**src/rtl/fb_pkg.sv**
```systemverilog
// Shared definitions for the framebuffer fetch stage.
//  - RGB565 field positions inside one 16-bit pixel
//  - default scan geometry (row/column address widths)
//  - framebuffer RAM word layout (top-half pixel in the upper 16 bits)
//  - bank swap FSM state encoding
//  - channel expansion and bitplane select helpers
package fb_pkg;

    localparam int ROW_BITS_DEF = 4;
    localparam int COL_BITS_DEF = 6;
    localparam int MASK_W       = 6;

    localparam int PIX_W        = 16;
    localparam int RAM_W        = 32;
    localparam int TOP_PIX_LSB  = 16;
    localparam int BOT_PIX_LSB  = 0;

    localparam int R_MSB = 15;
    localparam int R_LSB = 11;
    localparam int G_MSB = 10;
    localparam int G_LSB = 5;
    localparam int B_MSB = 4;
    localparam int B_LSB = 0;

    typedef enum logic [1:0] {
        SWAP_IDLE    = 2'd0,
        SWAP_PENDING = 2'd1,
        SWAP_HELD    = 2'd2
    } swap_state_t;

    // 5-bit channel to 6 bits: replicate the MSB into the new LSB so that
    // full scale stays full scale.
    function automatic logic [5:0] expand5(input logic [4:0] c5);
        return {c5, c5[4]};
    endfunction

    // Bit of a 6-bit channel selected by the bitplane mask. A zero mask
    // blanks; a non-one-hot mask ORs the selected bits together.
    function automatic logic plane_bit(input logic [5:0] c6, input logic [MASK_W-1:0] mask);
        return |(c6 & mask);
    endfunction

endpackage

```
**src/rtl/rgb565_bitplane.sv**
```systemverilog
// Combinational RGB565 -> 3-bit bitplane select for a single pixel.
// Ports:
//  pixel  in   16  RGB565 pixel (R[15:11], G[10:5], B[4:0])
//  mask   in   6   one-hot bitplane select, 0 = blank
//  rgb    out  3   {R,G,B} plane bits
module rgb565_bitplane
    import fb_pkg::*;
(
    input  logic [PIX_W-1:0]  pixel,
    input  logic [MASK_W-1:0] mask,
    output logic [2:0]        rgb
);

    logic [5:0] r6;
    logic [5:0] g6;
    logic [5:0] b6;

    assign r6 = expand5(pixel[R_MSB:R_LSB]);
    assign g6 = pixel[G_MSB:G_LSB];
    assign b6 = expand5(pixel[B_MSB:B_LSB]);

    assign rgb = {plane_bit(r6, mask), plane_bit(g6, mask), plane_bit(b6, mask)};

endmodule

```
**src/rtl/framebuffer_fetch.sv**
```systemverilog
// Pixel data stage downstream of the matrix scan timing generator.
// Issues framebuffer reads for each column load, turns the returned RGB565
// pixel pair into HUB75 colour bits for the current brightness bitplane,
// and owns the front/back bank swap, which only happens at frame boundaries.
// Ports:
//  clk_in          in   1   clock shared with scan timing
//  reset_n         in   1   asynchronous active-low reset
//  column_address  in   6   column being loaded
//  row_address     in   4   row being loaded
//  brightness_mask in   6   one-hot bitplane select, 0 = blank
//  pixel_load_en   in   1   column load cycle
//  row_latch       in   1   row latch pulse
//  ram_rd_en       out  1   framebuffer read strobe
//  ram_addr        out  11  {active_bank, row_address, column_address}
//  ram_data        in   32  {top pixel, bottom pixel}, valid 1 cycle after read
//  rgb_top         out  3   {R,G,B} for upper half
//  rgb_bot         out  3   {R,G,B} for lower half
//  swap_req        in   1   writer has a complete back buffer (level)
//  swap_ack        out  1   one-cycle pulse when banks swap
//  active_bank     out  1   bank currently displayed
module framebuffer_fetch
    import fb_pkg::*;
#(
    parameter int OUT_DELAY = 0,
    parameter int ROW_BITS  = ROW_BITS_DEF,
    parameter int COL_BITS  = COL_BITS_DEF
) (
    input  logic                       clk_in,
    input  logic                       reset_n,
    input  logic [COL_BITS-1:0]        column_address,
    input  logic [ROW_BITS-1:0]        row_address,
    input  logic [MASK_W-1:0]          brightness_mask,
    input  logic                       pixel_load_en,
    input  logic                       row_latch,
    output logic                       ram_rd_en,
    output logic [ROW_BITS+COL_BITS:0] ram_addr,
    input  logic [RAM_W-1:0]           ram_data,
    output logic [2:0]                 rgb_top,
    output logic [2:0]                 rgb_bot,
    input  logic                       swap_req,
    output logic                       swap_ack,
    output logic                       active_bank
);

    logic              vld_p0;
    logic [MASK_W-1:0] mask_p0;
    logic [2:0]        top_plane;
    logic [2:0]        bot_plane;
    logic [2:0]        top_p1;
    logic [2:0]        bot_p1;

    logic              row_latch_q;
    logic              frame_boundary;

    swap_state_t       state;
    swap_state_t       state_nxt;
    logic              do_swap;

    // ---- stage p0: read issue; mask travels with the request ----
    assign ram_rd_en = pixel_load_en;
    assign ram_addr  = {active_bank, row_address, column_address};

    always_ff @(posedge clk_in or negedge reset_n) begin
        if (!reset_n) begin
            vld_p0  <= 1'b0;
            mask_p0 <= '0;
        end else begin
            vld_p0  <= pixel_load_en;
            mask_p0 <= brightness_mask;
        end
    end

    // ---- stage p1: RAM data arrives, bitplane select, output register ----
    rgb565_bitplane u_top_plane (
        .pixel (ram_data[TOP_PIX_LSB +: PIX_W]),
        .mask  (mask_p0),
        .rgb   (top_plane)
    );

    rgb565_bitplane u_bot_plane (
        .pixel (ram_data[BOT_PIX_LSB +: PIX_W]),
        .mask  (mask_p0),
        .rgb   (bot_plane)
    );

    always_ff @(posedge clk_in or negedge reset_n) begin
        if (!reset_n) begin
            top_p1 <= '0;
            bot_p1 <= '0;
        end else if (vld_p0) begin
            top_p1 <= top_plane;
            bot_p1 <= bot_plane;
        end
    end

    // ---- stage p2: optional IO alignment delay ----
    // A plain shift of a held value is itself held, so these stages need
    // no valid qualification.
    if (OUT_DELAY == 0) begin : g_no_delay
        assign rgb_top = top_p1;
        assign rgb_bot = bot_p1;
    end else begin : g_delay
        logic [2:0] top_p2 [OUT_DELAY];
        logic [2:0] bot_p2 [OUT_DELAY];

        always_ff @(posedge clk_in or negedge reset_n) begin
            if (!reset_n) begin
                for (int i = 0; i < OUT_DELAY; i++) begin
                    top_p2[i] <= '0;
                    bot_p2[i] <= '0;
                end
            end else begin
                top_p2[0] <= top_p1;
                bot_p2[0] <= bot_p1;
                for (int i = 1; i < OUT_DELAY; i++) begin
                    top_p2[i] <= top_p2[i-1];
                    bot_p2[i] <= bot_p2[i-1];
                end
            end
        end

        assign rgb_top = top_p2[OUT_DELAY-1];
        assign rgb_bot = bot_p2[OUT_DELAY-1];
    end

    // ---- bank swap control ----
    // The frame ends when the last row of the lowest bitplane is latched.
    // The row latch follows the load burst, so a swap here never splits a row.
    always_ff @(posedge clk_in or negedge reset_n) begin
        if (!reset_n) begin
            row_latch_q <= 1'b0;
        end else begin
            row_latch_q <= row_latch;
        end
    end

    assign frame_boundary = row_latch && !row_latch_q &&
                            (row_address == {ROW_BITS{1'b1}}) &&
                            (brightness_mask == MASK_W'(1));

    // A request first seen in a boundary cycle only reaches PENDING there,
    // so it waits for the following boundary.
    always_comb begin
        state_nxt = state;
        do_swap   = 1'b0;
        case (state)
            SWAP_IDLE: begin
                if (swap_req) begin
                    state_nxt = SWAP_PENDING;
                end
            end
            SWAP_PENDING: begin
                if (!swap_req) begin
                    state_nxt = SWAP_IDLE;
                end else if (frame_boundary) begin
                    do_swap   = 1'b1;
                    state_nxt = SWAP_HELD;
                end
            end
            SWAP_HELD: begin
                if (!swap_req) begin
                    state_nxt = SWAP_IDLE;
                end
            end
            default: begin
                state_nxt = SWAP_IDLE;
            end
        endcase
    end

    always_ff @(posedge clk_in or negedge reset_n) begin
        if (!reset_n) begin
            state       <= SWAP_IDLE;
            swap_ack    <= 1'b0;
            active_bank <= 1'b0;
        end else begin
            state    <= state_nxt;
            swap_ack <= do_swap;
            if (do_swap) begin
                active_bank <= ~active_bank;
            end
        end
    end

endmodule
```
**config.mk**
```make
export PLATFORM = asap7
export DESIGN_NAME = framebuffer_fetch
export DESIGN_NICKNAME = d
export VERILOG_FILES = /design/src/rtl/fb_pkg.sv /design/src/rtl/rgb565_bitplane.sv /design/src/rtl/framebuffer_fetch.sv
export SDC_FILE = /design/constraint.sdc
export NUM_CORES = 1
export LEC_CHECK = 0
export BUFFER_PORTS_ARGS = -buffer_cell BUFx2_ASAP7_75t_R
export CORE_AREA = 1 1 7 7.2
export CORNER = BC
export CTS_BUF_LIST = BUFx16f_ASAP7_75t_R
export DETAILED_ROUTE_END_ITERATION = 8
export DIE_AREA = 0 0 8 8.2
export PLACE_DENSITY = 0.73
export SYNTH_ARGS = -nofsm -noshare
export SYNTH_HDL_FRONTEND = slang
export SYNTH_SLANG_ARGS = --single-unit
```
**constraint.sdc**
```tcl
# times in ps, capacitances in fF
create_clock -name clk_in -period 155 [get_ports clk_in]
set_input_delay 15.5 -clock clk_in [delete_from_list [all_inputs] [get_ports clk_in]]
set_output_delay 15.5 -clock clk_in [all_outputs]
set_load 5 [all_outputs]
```
==> run metrics, run 1 <==
status=finished clean; Clock Power Share=0.494; share of cells above drive strength 1=0.515; row count=22; Adder-Cell Fraction of Synth Area=0; total clock sinks=18; GRT Residual Overflow=0; All-Layer GR Usage=0.0654; Crit Reg-Reg Startpoint=row_latch_q; P_sw=127 uW; Compound-Gate Fraction of Synth Area=0.220; largest net degree at the start of global routing=19; starting density of the core=0.381; Skew-Pair Late Insertion Delay=28 ps; Routed WL per cell=1.60 um; DP HPWL=281 um; Cell Area, Synth=13.5 um2; Diodes inserted=0; CP arrival=165 ps; most frequent cells in the layout=71 x BUFx2, 21 x INVx1, 18 x DFFASRHQNx1, 18 x TIEHIx1, 6 x AO22x1; Hold Startpoint=brightness_mask[1]; sequential power share=0.309; Cell Int Power=381 uW; Detail Route Antenna Nets=0; area share of xor/xnor cells in the synthesized design=0.0130; maximum fanout along the worst path=2; fmax=6.60 GHz; Core Region=35.3 um2; reg2reg end=active_bank; number of port buffers=60; Seq/Total Area, Yosys=0.507; Tightest Pin Transition=59.9 ps; CTS tree=done; Setup crit start kind=flip-flop; drt first pass iters=4; largest family of logic cells by synthesized area=compound AO/OA/AOI/OAI gates; Comb power frac=0.197; DIE AREA=65.6 um2; R2R depth=4; mean number of vias per cell=5.35; maximum buffer depth of the clock tree=2; post-synth cell types=18; WS Path Type=flip-flop to flip-flop; most common cell after layout, fill and taps aside=BUFx2; synthesized area per cell=0.148 um2; CTS-repair resized insts=0; Cell Pwr Density=24400 nW/um2; YS warnings=1; worst hold margin=0.784 ps; worst min path class=input pin to flip-flop; Horiz. Die Dim=8 um; endpoints failing setup=0; max_cap viols=0; hold path endpoint=mask_p0[1]; Layout area overhead=54.6%; number of global-route vias before repair=1209; IO Pins=73; Slew HR=0.813; die height=8.20 um; first-pass GRT wire length=541 um; Synth Register Bits=18; H-tree depth=1; First DRT Iteration DRCs=83; flop2flop setup slack=4 ps; Layout fillers=197; Min-Delay Path Depth=2; RSZ-0062 raised after global routing=no; overall routed net length=345 um; Final Wtd Congestion=0.534; Final Cycle Share=0.977; routed vias=1151; Worst-path clk slew=8 ps; Post-route DRC=0; number of CTS-inserted buffers=3; Final Hold Viols=0; Mapped Cells=91; Fin Setup TNS=0 ps; CP Capture Type=flip-flop; Max IR drop VDD=7530 uV; NumNets Final=225; Max Clock Skew=1.20 ps; switching share of power=0.250; P_leak=0.00964 uW; max-slew violations=0; CTS root buf=BUFx16f; WP data required=169 ps; Final min period=151 ps; simple-gate share of the synthesized area=0.124
## repair_timing
action	CTS	global route
hold buffers	11	0
hold endpoints to repair	26	0
endpoints found under the setup margin	0	1
setup buffers	0	0
## worst max path at each step
stage	start	to	slack, ps	depth (start not counted)
2_1_floorplan	row_latch_q	active_bank	6	4
3_3_place_gp	row_latch_q	active_bank	5	4
3_5_place_dp	row_latch_q	active_bank	2	4
4_1_cts	row_latch_q	active_bank	1	4
5_1_grt	row_latch_q	active_bank	1	4
6_report	row_latch_q	active_bank	4	4
## through the flow
| stage | power (uW) | cell area, um2 | util | instances | setup WS, ps |
|---|---|---|---|---|---|
| final | 508 | 20.8 | 0.590 | 215 | 3.55 |
| after global routing | 519 | 20.8 | 0.590 | 215 | 1.35 |
| after CTS | 511 | 20.8 | 0.590 | 215 | 1.35 |
| after detailed placement | 253 | 19.0 | 0.538 | 200 | 2.05 |
| after global placement | 252 | 19.0 | 0.538 | 200 | 5.10 |
| after floorplan | 219 | 14.2 | - | 108 | 6.14 |
## worst max-delay path, stage by stage (launching register included)
cell and delay (ps):
DFFASRHQNx1 41, AND2x2 17, AND5x1 30, AND5x1 32
XNOR2x1 17
## flip-flops by register name (all words and copies together), names as in the netlist
signal	flops
row_latch_q	1
active_bank	1
state	2
rgb_top	3
swap_ack	1
mask_p0	6
vld_p0	1
rgb_bot	3
## synth_stat cells
cell type / n / share of area
AND2x2: 1 / 0.0065
AND3x1: 1 / 0.0065
AND4x1: 1 / 0.0076
AND4x2: 1 / 0.0087
AND5x1: 2 / 0.017
AO221x1: 4 / 0.043
AO222x2: 4 / 0.052
AO22x1: 6 / 0.059
BUFx2: 12 / 0.065
DFFASRHQNx1: 18 / 0.51
INVx1: 21 / 0.068
NAND2x1: 2 / 0.013
NOR2x1: 4 / 0.026
OA21x2: 3 / 0.023
OA22x2: 4 / 0.043
OR4x1: 5 / 0.038
TIEHIx1: 1 / 0.0033
XNOR2x1: 1 / 0.013
## cells by family after synthesis
logic type / after synthesis
flip-flops: 18
XOR/XNOR: 1
AND/OR/NAND/NOR: 17
AO/OA/AOI/OAI: 21
other: 1
buffers and inverters: 33
## power groups by stage
| stage | clock network (uW) | logic, uW | registers [uW] |
|---|---|---|---|
| floorplan | 0 | 60.1 | 159 |
| global placement | 0 | 92.9 | 159 |
| detailed placement | 0 | 94.0 | 159 |
| CTS | 254 | 100 | 157 |
| global route | 258 | 104 | 157 |
| finish | 251 | 100 | 157 |
## layout make-up
cell class / count / area (um2) / area share
clock buffer: 3 / 0.962 / 0.0463
clock inverter: 1 / 0.0583 / 0.00280
inverter: 21 / 0.919 / 0.0441
multi-input combinational: 39 / 4.80 / 0.231
sequential: 18 / 6.82 / 0.328
tap: 44 / 1.28 / 0.0617
tie: 18 / 0.787 / 0.0378
timing repair buffer: 71 / 5.18 / 0.249
## per-layer routing
metal  GRT usage  share of wire  up-vias  wire length (um)
M2         0.128           0.37      580               126
M3         0.127           0.44       84               152
M5        0.0344          0.075        2                26
M4        0.0344           0.11       34                39
M7             0              0        -                 0
M1             -              -      451                 -
M6      0.000972              0        0                 0
Note: power is estimated with default switching activity, not from simulation.
==> run 2, diff against run 1 <==
--- a/config.mk
+++ b/config.mk
@@ -11,7 +11,8 @@
 export CTS_BUF_LIST = BUFx16f_ASAP7_75t_R
 export DETAILED_ROUTE_END_ITERATION = 8
 export DIE_AREA = 0 0 8 8.2
-export PLACE_DENSITY = 0.73
+export PLACE_DENSITY = 0.7
+export RECOVER_POWER = 100
 export SYNTH_ARGS = -nofsm -noshare
 export SYNTH_HDL_FRONTEND = slang
 export SYNTH_SLANG_ARGS = --single-unit
==> run metrics, run 2 (synthesis results as in run 1) <==
P_leak=0.00956 uW (-0.78%); DIE AREA=65.6 um2 (unchanged); Crit Reg-Reg Startpoint=row_latch_q; largest net degree at the start of global routing=19 (unchanged); number of port buffers=60 (unchanged); total clock sinks=18 (unchanged); Horiz. Die Dim=8 um (unchanged); mean number of vias per cell=5.61 (+4.8%); crit path from=row_latch_q; die height=8.20 um (unchanged); Final Cycle Share=0.969 (-0.00852); first-pass GRT wire length=538 um (-0.55%); H-tree depth=1 (unchanged); Setup crit start kind=flip-flop; IO Pins=73 (unchanged); Skew-Pair Late Insertion Delay=28 ps (about the same); CTS root buf=BUFx16f; P_sw=118 uW (-6.9%); Max IR drop VDD=11500 uV (+53%); CP arrival=164 ps (about the same); critical path endpoint=active_bank; CTS-repair resized insts=0 (unchanged); endpoints failing setup=0 (unchanged); Sequential cell area=6.82 um2 (unchanged); row count=22 (unchanged); flop2flop setup slack=5 ps (about the same); Tightest Pin Transition=58.9 ps (-0.997 ps); Final Hold Viols=0 (unchanged); Cell Pwr Density=24000 nW/um2 (-1.6%); Diodes inserted=0 (unchanged); sequential power share=0.317 (+0.008); reg2reg end=active_bank; WS Path Type=flip-flop to flip-flop; max_cap viols=0 (unchanged); Fin Setup TNS=0 ps (unchanged); status=finished clean; Layout fillers=203 (+3.0%); DP HPWL=288 um (+2.5%); drt first pass iters=4 (unchanged); number of global-route vias before repair=1195 (-1.2%); share of cells above drive strength 1=0.509 (-0.00574); number of CTS-inserted buffers=3 (unchanged); most frequent cells in the layout=70 x BUFx2, 21 x INVx1, 18 x DFFASRHQNx1, 18 x TIEHIx1, 6 x AO22x1; maximum fanout along the worst path=2 (unchanged); starting density of the core=0.381 (unchanged); R2R depth=4 (unchanged); CP Capture Type=flip-flop; overall routed net length=336 um (-2.6%); All-Layer GR Usage=0.0653 (-0.000110); worst min path class=input pin to flip-flop; total chip power=497 uW (-2.2%); Clock Power Share=0.484 (-0.010); NumNets Final=224 (-0.44%); maximum buffer depth of the clock tree=2 (unchanged); fmax=6.66 GHz (+0.88%); GRT Residual Overflow=0 (unchanged); Final Wtd Congestion=0.569 (+6.6%); Layout area overhead=53.6%; switching share of power=0.238 (-0.0120); Post-route DRC=0 (unchanged); Routed WL per cell=1.58 um (-1.7%); final setup margin=4.87 ps (+1.32 ps); Cell Int Power=379 uW (-0.66%); RSZ-0062 raised after global routing=no; routed vias=1195 (+3.8%); Slew HR=0.816 (+0.00311); max FFs per register=6 (unchanged); First DRT Iteration DRCs=29 (-65%); Worst-path clk slew=7 ps (about the same); CTS tree=done; max-slew violations=0 (unchanged); Comb power frac=0.199 (+0.002); Core Region=35.3 um2 (unchanged); Detail Route Antenna Nets=0 (unchanged); Final min period=150 ps (-1.32 ps); setup slack at placement=1.81 ps (-0.236 ps); most common cell after layout, fill and taps aside=BUFx2; Largest Register=mask_p0; Max Clock Skew=1.56 ps (+0.354 ps); area of the multi-input gates=4.80 um2 (unchanged); WP data required=169 ps (about the same); Post CTS Setup Buffer Count=0 (unchanged)
==> run 2: critical path, cell delays in order (launching register included) <==
cell         delay [ps]
DFFASRHQNx1          42
AND2x2               17
AND5x1               30
AND5x1               30
XNOR2x1              17
==> run 2: power by group through the flow <==
stage	clock network (uW)	registers [uW]	logic [uW]
4_1_cts	243	157	99.7
3_3_place_gp	0	159	92.9
3_5_place_dp	0	159	94.0
2_1_floorplan	0	159	60.1
6_report	240	157	99.1
5_1_grt	249	158	103
==> run 2: how the worst min path moves through the flow <==
stage | from | to | slack [ps] | cells after the start
after CTS | pixel_load_en | vld_p0 | 0.3 | 2
after floorplan | reset_n | active_bank | -1 | 0
final | pixel_load_en | vld_p0 | 0.01 | 2
after global placement | row_latch | row_latch_q | 17 | 1
after global routing | pixel_load_en | vld_p0 | 0.6 | 2
after detailed placement | row_latch | row_latch_q | 18 | 1
==> run 2: stage by stage <==
stage	utilization	area, um2	hold WS [ps]	std cells
2_1_floorplan	-	14.2	-1.40	108
3_3_place_gp	0.538	19.0	17.3	200
3_5_place_dp	0.538	19.0	17.6	200
4_1_cts	0.586	20.7	0.306	213
5_1_grt	0.586	20.7	0.597	213
6_report	0.586	20.7	0.00965	213
==> run 2: metal layers <==
metal	vias up	routed length, um	part of all wire	GRT usage
M1	448	-	-	-
M2	621	115	0.34	0.127
M3	90	153	0.46	0.128
M4	34	45	0.13	0.0387
M5	2	21	0.063	0.0291
M6	0	0	0	0.000972
M7	-	0	0	0
==> run 2: what timing repair did <==
action	in CTS	in global routing
setup endpoints to repair	0	1
hold buffers	10	0
endpoints found under the hold margin	26	0
==> run 2: layout make-up <==
| type | count | share of cell area |
|---|---|---|
| clock buffer | 3 | 0.0465 |
| inverter | 21 | 0.0444 |
| multi-input combinational | 39 | 0.232 |
| sequential | 18 | 0.330 |
| tap | 44 | 0.0621 |
| tie | 18 | 0.0381 |
| timing repair buffer | 70 | 0.247 |
==> run 3, diff against run 2 <==
--- a/config.mk
+++ b/config.mk
@@ -9,8 +9,10 @@
 export CORE_AREA = 1 1 7 7.2
 export CORNER = BC
 export CTS_BUF_LIST = BUFx16f_ASAP7_75t_R
+export CTS_CLUSTER_DIAMETER = 8
 export DETAILED_ROUTE_END_ITERATION = 8
 export DIE_AREA = 0 0 8 8.2
+export HOLD_SLACK_MARGIN = 6.0
 export PLACE_DENSITY = 0.7
 export RECOVER_POWER = 100
 export SYNTH_ARGS = -nofsm -noshare
==> run metrics, run 3 (synthesis results as in run 1) <==
status=finished clean; Final min period=152 ps (+1.76 ps); sequential power share=0.314 (-0.003); Final Hold Viols=0 (unchanged); max_cap viols=0 (unchanged); Post CTS Setup Buffer Count=0 (unchanged); Layout area overhead=58.0%; GRT Residual Overflow=0 (unchanged); Post-route DRC=0 (unchanged); critical path's slowest cell=DFFASRHQNx1; drt first pass iters=4 (unchanged); CP Capture Type=flip-flop; endpoints failing setup=0 (unchanged); Tightest Pin Transition=58.9 ps (-0.00763 ps); row count=22 (unchanged); Cell Int Power=382 uW (+0.87%); RSZ-0062 raised after global routing=no; DP HPWL=288 um (unchanged); Setup crit start kind=flip-flop; fmax=6.58 GHz (-1.2%); number of global-route vias before repair=1231 (+3.0%); number of port buffers=60 (unchanged); maximum buffer depth of the clock tree=2 (unchanged); final setup margin=3.10 ps (-1.76 ps); CP most frequent cell=AND5x1; total clock sinks=18 (unchanged); IO Pins=73 (unchanged); P_sw=119 uW (+0.97%); Comb power frac=0.206 (+0.007); Cell Pwr Density=23600 nW/um2 (-1.9%); die height=8.20 um (unchanged); P_leak=0.00991 uW (+3.6%); Worst-path clk slew=7 ps (about the same); Max IR drop VDD=11300 uV (-2.5%); DRT M2 WL=116 um (+0.87%); CTS root buf=BUFx16f; most frequent cells in the layout=78 x BUFx2, 21 x INVx1, 18 x DFFASRHQNx1, 18 x TIEHIx1, 6 x AO22x1; Final Cycle Share=0.980 (+0.0114); largest net degree at the start of global routing=19 (unchanged); first-pass GRT wire length=551 um (+2.4%); mean number of vias per cell=5.54 (-1.2%); Clock Power Share=0.480 (-0.004); M3 wire len=157 um (+2.6%); most common cell after layout, fill and taps aside=BUFx2; switching share of power=0.238 (about the same); Detail Route Antenna Nets=0 (unchanged); final instance area=21.3 um2 (+2.8%); max FFs per register=6 (unchanged); max-slew violations=0 (unchanged); Slew HR=0.816 (about the same); maximum fanout along the worst path=2 (unchanged); Largest Register=mask_p0; CP arrival=166 ps (+2 ps); Core Region=35.3 um2 (unchanged); First DRT Iteration DRCs=33 (+14%); max incr delay on CP=42 ps (about the same); Horiz. Die Dim=8 um (unchanged); number of CTS-inserted buffers=3 (unchanged); WS Path Type=flip-flop to flip-flop; DIE AREA=65.6 um2 (unchanged); All-Layer GR Usage=0.0663 (+0.000992); Cell Chain, Critical Path=AND2x2, AND5x1, AND5x1, XNOR2x1; H-tree depth=1 (unchanged); CTS tree=done; starting density of the core=0.381 (unchanged); Max Clock Skew=1.46 ps (-0.101 ps); overall routed net length=340 um (+1.2%); share of cells above drive strength 1=0.531 (+0.0222); Diodes inserted=0 (unchanged); Fin Setup TNS=0 ps (unchanged); Final Wtd Congestion=0.569 (unchanged); setup slack at placement=1.81 ps (unchanged); NumNets Final=232 (+3.6%); DP Area=19.0 um2 (unchanged); WP data required=169 ps (about the same); Skew-Pair Late Insertion Delay=28 ps (about the same); worst min path class=input pin to async pin; routed vias=1225 (+2.5%); M4 wire len=44 um (-2.2%); Routed WL per cell=1.54 um (-2.5%)
run 3: cell count changes in the layout (fill, tap and decap cells not counted), sizes merged:
cell,change
BUF,+8
run 3: final timing paths:
check | end | depth (start not counted) | startpoint | slack [ps]
min reg2reg | active_bank | 1 | active_bank | 40
max in group asynchronous | swap_ack | 2 | reset_n | 136
max reg2reg | active_bank | 4 | row_latch_q | 3
max | active_bank | 4 | row_latch_q | 3
min in group clk_in | row_latch_q | 3 | row_latch | 12
min | rgb_bot[1] | 2 | reset_n | 6
run 3: cell type report:
cell class	count	area, um2
Tap cell	44	1.28
Inverter	21	0.919
Clock buffer	3	0.962
Tie cell	18	0.787
Timing Repair Buffer	78	5.69
Sequential cell	18	6.82
Fill cell	202	14.0
Multi-Input combinational cell	39	4.80
run 3: repair_timing:
action,in CTS,in global routing
endpoints found under the setup margin,0,1
endpoints found under the hold margin,28,0
hold buffers,18,0
gates resized for setup,0,0
run 3: through the flow:
stage	hold WS, ps	cells	total power (uW)	util
2_1_floorplan	-1.40	108	219	-
3_3_place_gp	17.3	200	252	0.538
3_5_place_dp	17.6	200	253	0.538
4_1_cts	6.98	221	504	0.602
5_1_grt	6.90	221	514	0.602
6_report	5.66	221	501	0.602
run 3: routing by layer:
| metal | global-route usage | up-vias |
|---|---|---|
| M6 | 0.000972 | 0 |
| M2 | 0.128 | 636 |
| M4 | 0.0381 | 34 |
| M7 | 0 | - |
| M5 | 0.0291 | 2 |
| M3 | 0.131 | 89 |
| M1 | - | 464 |
run 3: critical path: cells and delay by family, from the launching register on:
kind,cells,cell delay [ps]
DFF,1,42
and+or+nand+nor,3,79
xor gates and xnor gates,1,17
run 3: power groups by stage:
stage	clock, uW	sequential (uW)	combinational [uW]
floorplan	0	159	60.1
global placement	0	159	92.9
detailed placement	0	159	94.0
CTS	243	157	104
global route	249	158	108
finish	240	157	103
